`src/rtl/pipe_pkg.sv`:
```
// Shared constants and beat layout for the pipelined channel multiplexer.
package pipe_pkg;

    localparam int PIPE_WIDTH_DEF  = 5;
    localparam int PIPE_NUM_IN_DEF = 2;

    // Beat at the default width; modules re-declare the same shape at their own WIDTH.
    typedef struct packed {
        logic [PIPE_WIDTH_DEF-1:0] data;
        logic                      err;
    } pipe_beat_t;

endpackage

```
`src/rtl/pipe_mux_sel.sv`:
```
// Combinational channel select with range check; an out-of-range index yields zero data and err=1.
module pipe_mux_sel
    import pipe_pkg::*;
#(
    parameter int WIDTH  = PIPE_WIDTH_DEF,
    parameter int NUM_IN = PIPE_NUM_IN_DEF,
    parameter int SEL_W  = $clog2(NUM_IN)
) (
    input  logic [NUM_IN*WIDTH-1:0] in_data,
    input  logic [SEL_W-1:0]        in_sel,
    output logic [WIDTH-1:0]        sel_data,
    output logic                    sel_err
);

    // Only indices below NUM_IN match a channel; anything else falls through to the error default.
    always_comb begin
        sel_data = '0;
        sel_err  = 1'b1;
        for (int k = 0; k < NUM_IN; k++) begin
            if (in_sel == SEL_W'(k)) begin
                sel_data = in_data[k*WIDTH +: WIDTH];
                sel_err  = 1'b0;
            end
        end
    end

endmodule

```
`src/rtl/pipe_mux.sv`:
```
// Channel multiplexer feeding a two-entry skid buffer with valid/ready handshakes on both sides.
module pipe_mux
    import pipe_pkg::*;
#(
    parameter int WIDTH  = PIPE_WIDTH_DEF,
    parameter int NUM_IN = PIPE_NUM_IN_DEF,
    parameter int SEL_W  = $clog2(NUM_IN)
) (
    input  logic                    clk,
    input  logic                    rst_n,
    input  logic                    flush,
    input  logic                    in_valid,
    output logic                    in_ready,
    input  logic [SEL_W-1:0]        in_sel,
    input  logic [NUM_IN*WIDTH-1:0] in_data,
    output logic                    out_valid,
    input  logic                    out_ready,
    output logic [WIDTH-1:0]        out_data,
    output logic                    out_err
);

    typedef struct packed {
        logic [WIDTH-1:0] data;
        logic             err;
    } beat_t;

    logic             m_valid;
    logic             s_valid;
    beat_t            m_beat;
    beat_t            s_beat;
    beat_t            sel_beat;
    logic [WIDTH-1:0] sel_data;
    logic             sel_err;
    logic             accept;
    logic             m_free;

    pipe_mux_sel #(
        .WIDTH  (WIDTH),
        .NUM_IN (NUM_IN),
        .SEL_W  (SEL_W)
    ) u_sel (
        .in_data  (in_data),
        .in_sel   (in_sel),
        .sel_data (sel_data),
        .sel_err  (sel_err)
    );

    assign sel_beat = '{data: sel_data, err: sel_err};

    // in_ready depends only on the skid register, so out_ready never reaches it combinationally.
    assign accept = in_valid && !s_valid;
    assign m_free = !m_valid || out_ready;

    always_ff @(posedge clk or negedge rst_n) begin
        if (!rst_n) begin
            m_valid <= 1'b0;
            s_valid <= 1'b0;
            m_beat  <= '0;
        end else if (flush) begin
            m_valid <= 1'b0;
            s_valid <= 1'b0;
        end else if (m_free) begin
            if (s_valid) begin
                m_valid <= 1'b1;
                m_beat  <= s_beat;
                s_valid <= 1'b0;
            end else begin
                m_valid <= accept;
                if (accept) begin
                    m_beat <= sel_beat;
                end
            end
        end else if (accept) begin
            s_valid <= 1'b1;
        end
    end

    // Skid data needs no reset: it is only observed once s_valid has been set.
    always_ff @(posedge clk) begin
        if (accept && !m_free) begin
            s_beat <= sel_beat;
        end
    end

    assign in_ready  = !s_valid;
    assign out_valid = m_valid;
    assign out_data  = m_beat.data;
    assign out_err   = m_beat.err;

endmodule

```
`config.mk`:
```
export PLATFORM = asap7
export DESIGN_NAME = pipe_mux
export DESIGN_NICKNAME = d
export VERILOG_FILES = /design/src/rtl/pipe_pkg.sv /design/src/rtl/pipe_mux_sel.sv /design/src/rtl/pipe_mux.sv
export SDC_FILE = /design/constraint.sdc
export NUM_CORES = 1
export LEC_CHECK = 0
export BUFFER_PORTS_ARGS = -buffer_cell BUFx2_ASAP7_75t_R
export CORE_MARGIN = 1
export CORE_UTILIZATION = 40
export CORNER = BC
export CTS_BUF_LIST = BUFx8_ASAP7_75t_R
export CTS_CLUSTER_DIAMETER = 8
export DETAILED_ROUTE_END_ITERATION = 7
export PLACE_DENSITY_LB_ADDON = 0.3
export SETUP_SLACK_MARGIN = 20.0
export SLEW_MARGIN = 20
export SYNTH_ARGS = -nofsm -noshare
export SYNTH_HDL_FRONTEND = slang
export SYNTH_SLANG_ARGS = --single-unit
```
`constraint.sdc`:
```
# times in ps, capacitances in fF
create_clock -name clk -period 140 [get_ports clk]
set_input_delay 14 -clock clk [delete_from_list [all_inputs] [get_ports clk]]
set_output_delay 14 -clock clk [all_outputs]
set_load 0.5 [all_outputs]
```
# [Word-level counts from Yosys, hierarchy flattened]
# Cells that the tools add are included.
[classes] addsub=0 mul=0 div_mod_pow=0 n_lt_le_gt_ge=0 eq_ne=0 shifts=0 n_mux=9 bitwise_logic=1 n_reduce_logical=10
[ops] operator="$mux 6" n=2
[ops] operator="$mux 1" n=6
[ops] operator="$mux 5" n=1
[ops] operator="$reduce_bool 2->1" n=2
[ops] operator="$logic_not 1->1" n=3
[ops] operator="$reduce_and 3->1" n=1
[ops] operator="$reduce_bool 3->1" n=1
[ops] operator="$logic_and 1x1->1" n=2
[ops] operator="$logic_or 1x1->1" n=1
[ops] operator="$not 1->1" n=1
[word_totals] ff_bits=13 latchBits=0 mem_bits_rw=0 mem_bits_ro=0 in_bits=16 wordCells=25 n_memories=0

# [Depth between registers and ports, before layout]
# Gate-level depths: netlist of run 1.
[logic_depth] ltp_word=5 mapped_depth=4

# [Modules after synthesis]
# A second synthesis of run 1 with hierarchy kept.
[unflattened] cells_unflattened=84 hier_area_um2=10.818
[by_module_without_submodules] module="pipe_mux" instances=1 cells_each=71 area_each_um2=9.696
[by_module_without_submodules] module="pipe_mux_sel" instances=1 cells_each=13 area_each_um2=1.123

# [Least setup slack after synthesis of run 1]
# OpenSTA, ideal clock, no wires.
[synth_path] kind="flip-flop to flip-flop" startpoint="register s_valid" endpoint="register s_beat[1] in the netlist's numbering" setup_time_ps=15.1 t_arrival_ps=111.5 t_required_ps=124.9 path_slack_ps=13.4 stages_incl_launch_ff=5 n_path_buf=1 synth_period_minus_slack_ps=126.6 path_cell_list="DFFASRHQNx1 > BUFx6f > AND2x4 > NAND2x1 > OA21x2"
[synth_via] elab_chain_cells=3
[synth_rtl] element="from (decl)" line="pipe_mux.sv:28" rtl="logic s_valid;"
[synth_rtl] element="from (signal assigned)" line="pipe_mux.sv:57" rtl="s_valid <= 1'b0;"
[synth_rtl] element="from (signal assigned)" line="pipe_mux.sv:61" rtl="s_valid <= 1'b0;"
[synth_rtl] element="from (signal assigned)" line="pipe_mux.sv:66" rtl="s_valid <= 1'b0;"
[synth_rtl] element="$logic_not 1->1" line="pipe_mux.sv:51" rtl="assign accept = in_valid && !s_valid;"
[synth_rtl] element="$logic_and 1x1->1" line="pipe_mux.sv:51"
[synth_rtl] element="$logic_and 1x1->1" line="pipe_mux.sv:80" rtl="if (accept && !m_free) begin"
[synth_rtl] element="to (signal assigned)" line="pipe_mux.sv:81" rtl="s_beat <= sel_beat;"
[synth_rtl] element="to (decl)" line="pipe_mux.sv:30" rtl="beat_t s_beat;"
# No other way between the ends.
# A chain may end at the register's enable or synchronous reset.

# [Worst setup path in the final report of run 1]
[layout_path] startpoint="register m_valid (netlist: out_valid)" endpoint="register m_beat, in the netlist out_data[4]"
[layout_via] elab_chain_cells=3
[layout_rtl] element="from (decl)" line="pipe_mux.sv:27" rtl="logic m_valid;"
[layout_rtl] element="from (signal assigned)" line="pipe_mux.sv:68" rtl="m_valid <= accept;"
[layout_rtl] element="$logic_not 1->1" line="pipe_mux.sv:52" rtl="assign m_free = !m_valid || out_ready;"
[layout_rtl] element="$logic_or 1x1->1" line="pipe_mux.sv:52"
[layout_rtl] element="$reduce_and 3->1 (no line)"
[layout_rtl] element="to (signal assigned)" line="pipe_mux.sv:65" rtl="m_beat <= s_beat;"
[layout_rtl] element="to (signal assigned)" line="pipe_mux.sv:70" rtl="m_beat <= sel_beat;"
[layout_rtl] element="to (decl)" line="pipe_mux.sv:29" rtl="beat_t m_beat;"
# No other way between the ends.

==> results.yml, run 1 <==
final_layout:
  fin_util_pct: 58.8
  layout.nets: 127
  drive_gt1_share_pct: 54.5
  n_antenna_cell: 0
  area_growth_pct: 39.9
  fill_cells: 136
sta:
  max_freq_mhz: 7870
  hold_violations: 0
  whs_ps: 1.11
  worst_slew_pin_slew_ps: 37.1
  relSlewSlack_pct: 88.4
  fin_crit_sh_pct: 90.8
  timing.final.max_slew_violations: 0
  finalClockSkew_ps: 0.827
  min_period_ps: 127
  rsz0062_at_grt: "yes"
  fin_setup_tns_ps: 0
  finalSetupViolCount: 0
clock_tree:
  insertion_delay_ps: 32
  clk_pin_slew_ps: 9
  cts.sink_count: 12
  cts_tree: "built"
  numCtsBuffers: 3
  htreeDepth: 1
  clock_path_buffers: 2
  clockRootBuffer: "BUFx8"
  postCtsSetupBuffers: 0
power:
  p_comb_share_pct: 26.4
  clockPowerShare_pct: 38.9
  p_per_area_nw_per_um2: 31600
  p_total_mw: 0.449
  ir_worst_vdd_mv: 15.2
  p_leak_nw: 7.27
  p_seq_share_pct: 34.7
  intPower_mw: 0.345
  swShare_pct: 23.2
  switchingPower_mw: 0.104
yosys:
  syn_area_um2: 10.1
  yosys_warnings: 1
  yosys.area_share.simple_pct: 10.9
  synth_cell_types: 20
  synth_seq_area_share_pct: 40.5
  syn_area_per_cell_um2: 0.135
  synth_comb_area_leader: "compound AO/OA/AOI/OAI gates"
  synthAdderAreaFrac_pct: 0
  synth-seq-cells: 12
  synth-xor-area-share_pct: 0
  yosysTopAreaCell: "DFFASRHQNx1"
  syn-instance-count: 75
  synth_top_area_share_pct: 26.1
  synth_compound_gate_area_share_pct: 38.6
  synthTopCellsByArea: "DFFASRHQNx1, DFFHQNx1, AO211x2"
routing:
  drc: 0
  ant_nets: 0
  vias: 785
  wl_m3_um: 92
  viasPerCell: 5.38
  wl_um: 189
  wl_per_cell_um: 1.29
  drt_first_pass_iters: 1
  highest_layer: "M5"
  drtIter0Drc: 0
  m4_length_um: 17
  wl_m2_um: 73
grt:
  grt_util_all_layers_pct: 4.88
  gr-total-overflow: 0
  grt_pass1_wl_um: 315
  first_global_vias: 785
  grt_max_degree: 11
floorplan:
  die_w_um: 7.04
  start_util_pct: 42.0
  core_um2: 24.1
  rows: 18
  dieHeight_um: 7.04
  io_pins: 24
  die-area_um2: 49.5
placed_design:
  globalplace.congestion: 0.470
  numPortBuffers: 22
  hpwl_um: 158
critical_path:
  start_kind: "register"
  cp.arrival_ps: 146
  worstPathRequired_ps: 159
  crit_fanout: 6
  cp-end-kind: "register"
  crit_type: "register to register"
min_path:
  hold_path.class: "input port to asynchronous set/reset pin"
flow_run:
  timing.max_cap.violations: 0
status:
  outcome: "finished clean"
==> metrics by stage <==
step / area [um^2] / setup WS [ps] / instances
after CTS: 14.2 / 12.7 / 146
after global placement: 13.1 / 14.7 / 138
final: 14.2 / 12.9 / 146
after detailed placement: 13.1 / 13.8 / 138
after floorplan: 10.5 / 18.8 / 81
after global routing: 14.2 / 10.3 / 146
==> final timing paths <==
kind / cells past startpoint / endpoint / startpoint / slack [ps]
max reg2reg: 3 / out_data[4]$_DFFE_PN0P_ / out_valid$_DFFE_PN0P_ / 13
min in group clk: 3 / out_valid$_DFFE_PN0P_ / flush / 3
min reg2reg: 2 / out_data[2]$_DFFE_PN0P_ / out_data[2]$_DFFE_PN0P_ / 47
min: 3 / out_data[0]$_DFFE_PN0P_ / rst_n / 1
max in group asynchronous: 3 / out_data[1]$_DFFE_PN0P_ / rst_n / 128
max: 3 / out_data[4]$_DFFE_PN0P_ / out_valid$_DFFE_PN0P_ / 13
==> cell usage in the layout, fill, tap and decap left out, types with 2 or more instances in the layout <==
master	netlist	routed
INVx1	12	12
OA21x2	10	10
DFFASRHQNx1	7	7
AO21x1	10	10
DFFHQNx1	5	5
BUFx8	0	4
AO32x1	5	5
AND2x2	6	6
TIEHIx1	1	7
AO211x2	5	5
BUFx6f	1	2
INVx2	3	2
BUFx2	1	24
==> worst max-delay path, cell delays in order (launching register included) <==
cell and delay, ps:
DFFASRHQNx1 52, OR2x2 26, OA21x2 17, AO32x1 17
==> synth_stat cells (all sizes together) <==
master,count
AND2,7
AND3,1
AO21,10
AO211,5
AO221,1
AO32,5
AOI21,1
BUF,2
DFFASRHQN,7
DFFHQN,5
INV,15
NAND2,1
NOR2,2
OA21,10
OR2,1
TIEHI,1
TIELO,1
==> sequential cells by signal, summed over array words and instances, names as in the netlist <==
signal     count
out_data       5
s_beat         5
out_valid      1
s_valid        1
==> repair_timing <==
item	4_1_cts	5_1_grt
hold buffers	3	0
gates cloned	1	0
setup endpoints to repair	11	13
endpoints found under the hold margin	8	0
resized for setup	3	1
pin swaps	3	1
==> power by group through the flow <==
stage	combinational, mW	sequential (mW)	clock (mW)
2_1_floorplan	0.0848	0.158	0
3_3_place_gp	0.115	0.158	0
3_5_place_dp	0.116	0.159	0
4_1_cts	0.119	0.156	0.175
5_1_grt	0.125	0.157	0.178
6_report	0.119	0.156	0.174
==> per-layer routing <==
metal  vias to the layer above  global-route usage [%]
M1                         317                       -
M2                         421                    9.16
M3                          39                    10.7
M4                           8                    1.92
M5                           0                    2.05
M6                           0                       0
M7                           -                       0
==> cell families after synthesis <==
kind of cell           Yosys count
DFF                             12
AOI/OAI and AO/OA               32
other                            2
and+or+nand+nor                 12
buffers and inverters           17
==> cell type report <==
| class | count | area (um^2) | area share (%) |
|---|---|---|---|
| Clock buffer | 4 | 0.700 | 4.93 |
| Inverter | 15 | 0.714 | 5.03 |
| Multi-Input combinational cell | 44 | 5.15 | 36.2 |
| Sequential cell | 12 | 4.11 | 29.0 |
| Tap cell | 36 | 1.05 | 7.39 |
| Tie cell | 8 | 0.350 | 2.46 |
| Timing Repair Buffer | 27 | 2.13 | 15.0 |
Power figures use the tool's default switching activity.
==> inputs of run 2 (changes only) <==
- CORE_UTILIZATION: 40 -> 30
==> run 2 against run 1 <==
  * Final cell count up 4.1%
  * Largest power group is now registers
  * Sequential cell count unchanged
  * Critical path type unchanged
  * Maximum frequency is 0.13% higher
  * Clock skew is 0.052 ps lower
  * Via count fell by 7.3%
==> results.yml, run 2 (synthesized netlist as in run 1, its figures left out) <==
power:
  p_total_mw: 0.417
  ir_worst_vdd_mv: 15.7
  p_per_area_nw_per_um2: 29200
  p_leak_nw: 7.31
clock_tree:
  cts_tree: "built"
  cts.sink_count: 12
  clock_path_buffers: 2
  insertion_delay_ps: 32
  clk_pin_slew_ps: 9
  clockRootBuffer: "BUFx8"
  numCtsBuffers: 3
  htreeDepth: 1
grt:
  first_global_vias: 719
  gr-total-overflow: 0
  grt_max_degree: 11
  grt_pass1_wl_um: 311
  grt_util_all_layers_pct: 4.03
routing:
  drtIter0Drc: 4
  highest_layer: "M5"
  wl_um: 187
  wl_m2_um: 81
  vias: 728
  wl_m3_um: 75
  drc: 0
  m4_length_um: 24
  viasPerCell: 4.79
  drt_first_pass_iters: 2
  ant_nets: 0
  wl_per_cell_um: 1.23
final_layout:
  layout_common_cells: "BUFx2, INVx1, AO21x1, OA21x2"
  drive_gt1_share_pct: 53.6
  layout.nets: 127
  n_antenna_cell: 0
  final_common_cell: "BUFx2"
  area_growth_pct: 40.9
placed_design:
  globalplace.congestion: 0.466
  hpwl_um: 166
  place_ws_ps: 4.82
  numPortBuffers: 22
flow_run:
  timing.max_cap.violations: 0
critical_path:
  cp-end-kind: "register"
  crit_fanout: 6
  worstPathRequired_ps: 158
  start_kind: "register"
  r2r_end: "out_data[0]$_DFFE_PN0P_"
  crit_type: "register to register"
  r2r_slack_ps: 13
  cp.arrival_ps: 145
  timing.rr.start: "out_valid$_DFFE_PN0P_"
  r2r_cells: 3
sta:
  finalClockSkew_ps: 0.775
  rsz0062_at_grt: "yes"
  fin_setup_tns_ps: 0
  worst_slew_pin_slew_ps: 38.0
  relSlewSlack_pct: 88.1
  finalSetupViolCount: 0
  min_period_ps: 127
  max_freq_mhz: 7880
  finalWorstSetupSlack_ps: 13.1
  timing.final.max_slew_violations: 0
  hold_violations: 0
  fin_crit_sh_pct: 90.7
min_path:
  hold_path.class: "input port to asynchronous set/reset pin"
status:
  outcome: "finished clean"
floorplan:
  die-area_um2: 61.1
  start_util_pct: 31.0
  rows: 21
  core_um2: 32.8
  die_w_um: 7.82
  io_pins: 24
  dieHeight_um: 7.82
-- run 2: worst max path at each step --
stage               cells past startpoint                  start                      end  slack, ps
CTS                                     3  out_valid$_DFFE_PN0P_  out_data[3]$_DFFE_PN0P_         12
global placement                        3    s_valid$_DFFE_PN0P_  out_data[0]$_DFFE_PN0P_          7
global route                            3  out_valid$_DFFE_PN0P_  out_data[3]$_DFFE_PN0P_         10
finish                                  3  out_valid$_DFFE_PN0P_  out_data[0]$_DFFE_PN0P_         13
detailed placement                      3    s_valid$_DFFE_PN0P_  out_data[3]$_DFFE_PN0P_          5
floorplan                               4    s_valid$_DFFE_PN0P_      s_beat[1]$_DFFE_PP_         19
-- run 2: layer usage --
metal  track usage (%)  up-vias
M7                   0        -
M6                   0        0
M5                1.37        0
M4                2.01        7
M3                7.39       40
M2                9.17      364
M1                   -      317
-- run 2: layout make-up --
cell class | count | area (um^2)
Timing Repair Buffer | 27 | 2.20
Sequential cell | 12 | 4.11
Tie cell | 8 | 0.350
Multi-Input combinational cell | 44 | 5.15
Clock buffer | 3 | 0.525
Inverter | 15 | 0.700
Fill cell | 183 | 18.5
Clock inverter | 1 | 0.0437
Tap cell | 42 | 1.22
-- run 2: what timing repair did --
action                     CTS  global route
setup buffers                1             0
hold buffers                 3             0
pin swaps                    2             1
hold endpoints to repair     8             0
setup endpoints to repair   13            13
resized for setup            2             1
-- run 2: critical path: stages (launching register included) --
cell and delay (ps):
DFFASRHQNx1 52, OR2x2 26, OA21x2 17, AO32x1 17
-- run 2: where the power goes --
group | internal (mW) | leakage, nW | switching (mW) | total, mW
sequential | 0.148 | 1.51 | 0.00770 | 0.156
combinational | 0.0687 | 5.32 | 0.0498 | 0.118
clock | 0.0984 | 0.473 | 0.0448 | 0.143
-- run 2: per-stage QoR --
stage,instances,util [%],instance area (um^2),hold WS [ps]
finish,152,43.7,14.3,1.59
global route,152,43.7,14.3,2.60
CTS,152,43.5,14.2,1.70
detailed placement,144,40.5,13.3,19.2
global placement,144,40.5,13.3,19.2
floorplan,81,-,10.5,-2.90
==> inputs of run 3 (changes only) <==
- BUFFER_PORTS_ARGS: -buffer_cell BUFx2_ASAP7_75t_R -> -buffer_cell BUFx4_ASAP7_75t_R
==> run 3 against run 2 <==
  * Clock-buffer cell count is the same
  * Wire length grew 1.6%
  * Critical endpoint unchanged
  * Maximum frequency down 0.38%
  * Design area up 4.3%
  * Critical path type unchanged
==> results.yml, run 3 (synthesized netlist as in run 1, its figures left out) <==
final_layout:
  fin_util_pct: 45.5
  drive_gt1_share_pct: 53.6
  instances_no_fill: 152
  fill_cells: 180
  layout_common_cells: "BUFx4, INVx1, AO21x1, OA21x2"
  area_growth_pct: 47.0
  layout.nets: 127
  fin_area_um2: 14.9
  n_antenna_cell: 0
  final_common_cell: "BUFx4"
clock_tree:
  clk_pin_slew_ps: 9
  htreeDepth: 1
  cts_tree: "built"
  cts.sink_count: 12
  clockRootBuffer: "BUFx8"
  insertion_delay_ps: 32
  numCtsBuffers: 3
  clock_path_buffers: 2
critical_path:
  cp.arrival_ps: 146
  worstPathRequired_ps: 158
  start_kind: "register"
  crit_path_cell_trace: "OR2x2 > OA21x2 > AO32x1"
  crit_fanout: 6
  critPathSlowestCell: "DFFASRHQNx1"
  crit_type: "register to register"
  cp-end-kind: "register"
  max_stage_delay_ps: 53
  critPathTopFamily: "flip-flops"
  path_buf_inv: 0
sta:
  timing.final.max_slew_violations: 0
  min_period_ps: 127
  rsz0062_at_grt: "yes"
  finalClockSkew_ps: 0.850
  max_freq_mhz: 7850
  worst_slew_pin_slew_ps: 38.8
  fin_setup_tns_ps: 0
  finalSetupViolCount: 0
  relSlewSlack_pct: 87.9
  fin_crit_sh_pct: 91.0
  hold_violations: 0
  whs_ps: 5.80
  finalWorstSetupSlack_ps: 12.6
floorplan:
  start_util_pct: 31.0
  rows: 21
  io_pins: 24
  die-area_um2: 61.1
  die_w_um: 7.82
  core_um2: 32.8
  dieHeight_um: 7.82
placed_design:
  dp_cells: 144
  hpwl_um: 164
  numPortBuffers: 22
  globalplace.congestion: 0.459
  place_area_um2: 13.9
  place_ws_ps: 6.04
grt:
  first_global_vias: 747
  grt_max_degree: 11
  gr-total-overflow: 0
  grt_pass1_wl_um: 311
  grt_util_all_layers_pct: 4.19
power:
  p_total_mw: 0.431
  ir_worst_vdd_mv: 16.9
  p_per_area_nw_per_um2: 28900
  p_leak_nw: 7.96
flow_run:
  timing.max_cap.violations: 0
status:
  outcome: "finished clean"
routing:
  drtIter0Drc: 4
  viasPerCell: 4.89
  drt_first_pass_iters: 2
  ant_nets: 0
  vias: 743
  drc: 0
  wl_um: 190
  wl_per_cell_um: 1.25
min_path:
  hold_path.class: "input port to register"
==> run 3: layout make-up <==
cell class	instances	area, um^2	share of cell area, %
Inverter	15	0.700	4.69
Clock inverter	1	0.0437	0.293
Tap cell	42	1.22	8.21
Multi-Input combinational cell	44	5.15	34.5
Timing Repair Buffer	27	2.81	18.9
Sequential cell	12	4.11	27.6
Clock buffer	3	0.525	3.52
Tie cell	8	0.350	2.35
==> run 3: repair_timing <==
action	CTS	global route
resized for setup	1	2
endpoints found under the hold margin	8	0
setup buffers	1	0
hold buffers	3	0
pin swaps	9	0
setup endpoints to repair	13	13
==> run 3: worst register-to-register path, stage delays in order, from the launching register on <==
cell	delay [ps]
DFFASRHQNx1	53
OR2x2	26
OA21x2	17
AO32x1	17
==> run 3: final timing paths <==
| path | endpoint | depth (start not counted) | startpoint | slack, ps |
|---|---|---|---|---|
| worst min-delay path | out_valid$_DFFE_PN0P_ | 3 | flush | 6 |
| min in group asynchronous | out_data[4]$_DFFE_PN0P_ | 3 | rst_n | 6 |
| max in group asynchronous | out_data[3]$_DFFE_PN0P_ | 3 | rst_n | 124 |
| worst max register to register | out_data[0]$_DFFE_PN0P_ | 3 | out_valid$_DFFE_PN0P_ | 13 |
| worst max-delay path | out_data[0]$_DFFE_PN0P_ | 3 | out_valid$_DFFE_PN0P_ | 13 |
| worst min register to register | out_data[1]$_DFFE_PN0P_ | 2 | out_data[1]$_DFFE_PN0P_ | 46 |
==> run 3: metal layers <==
layer	vias to the layer above	wire length, um	global-route usage [%]
M6	0	0	0
M1	317	-	-
M3	42	77	7.55
M7	-	0	0
M2	376	79	8.84
M5	0	8	2.09
M4	8	25	2.36
==> run 3: power by group <==
part           total [mW]  switching, mW  internal [mW]  leakage (nW)
combinational       0.131         0.0501         0.0808          5.97
sequential          0.156        0.00774          0.148          1.51
clock               0.144         0.0457         0.0984         0.473
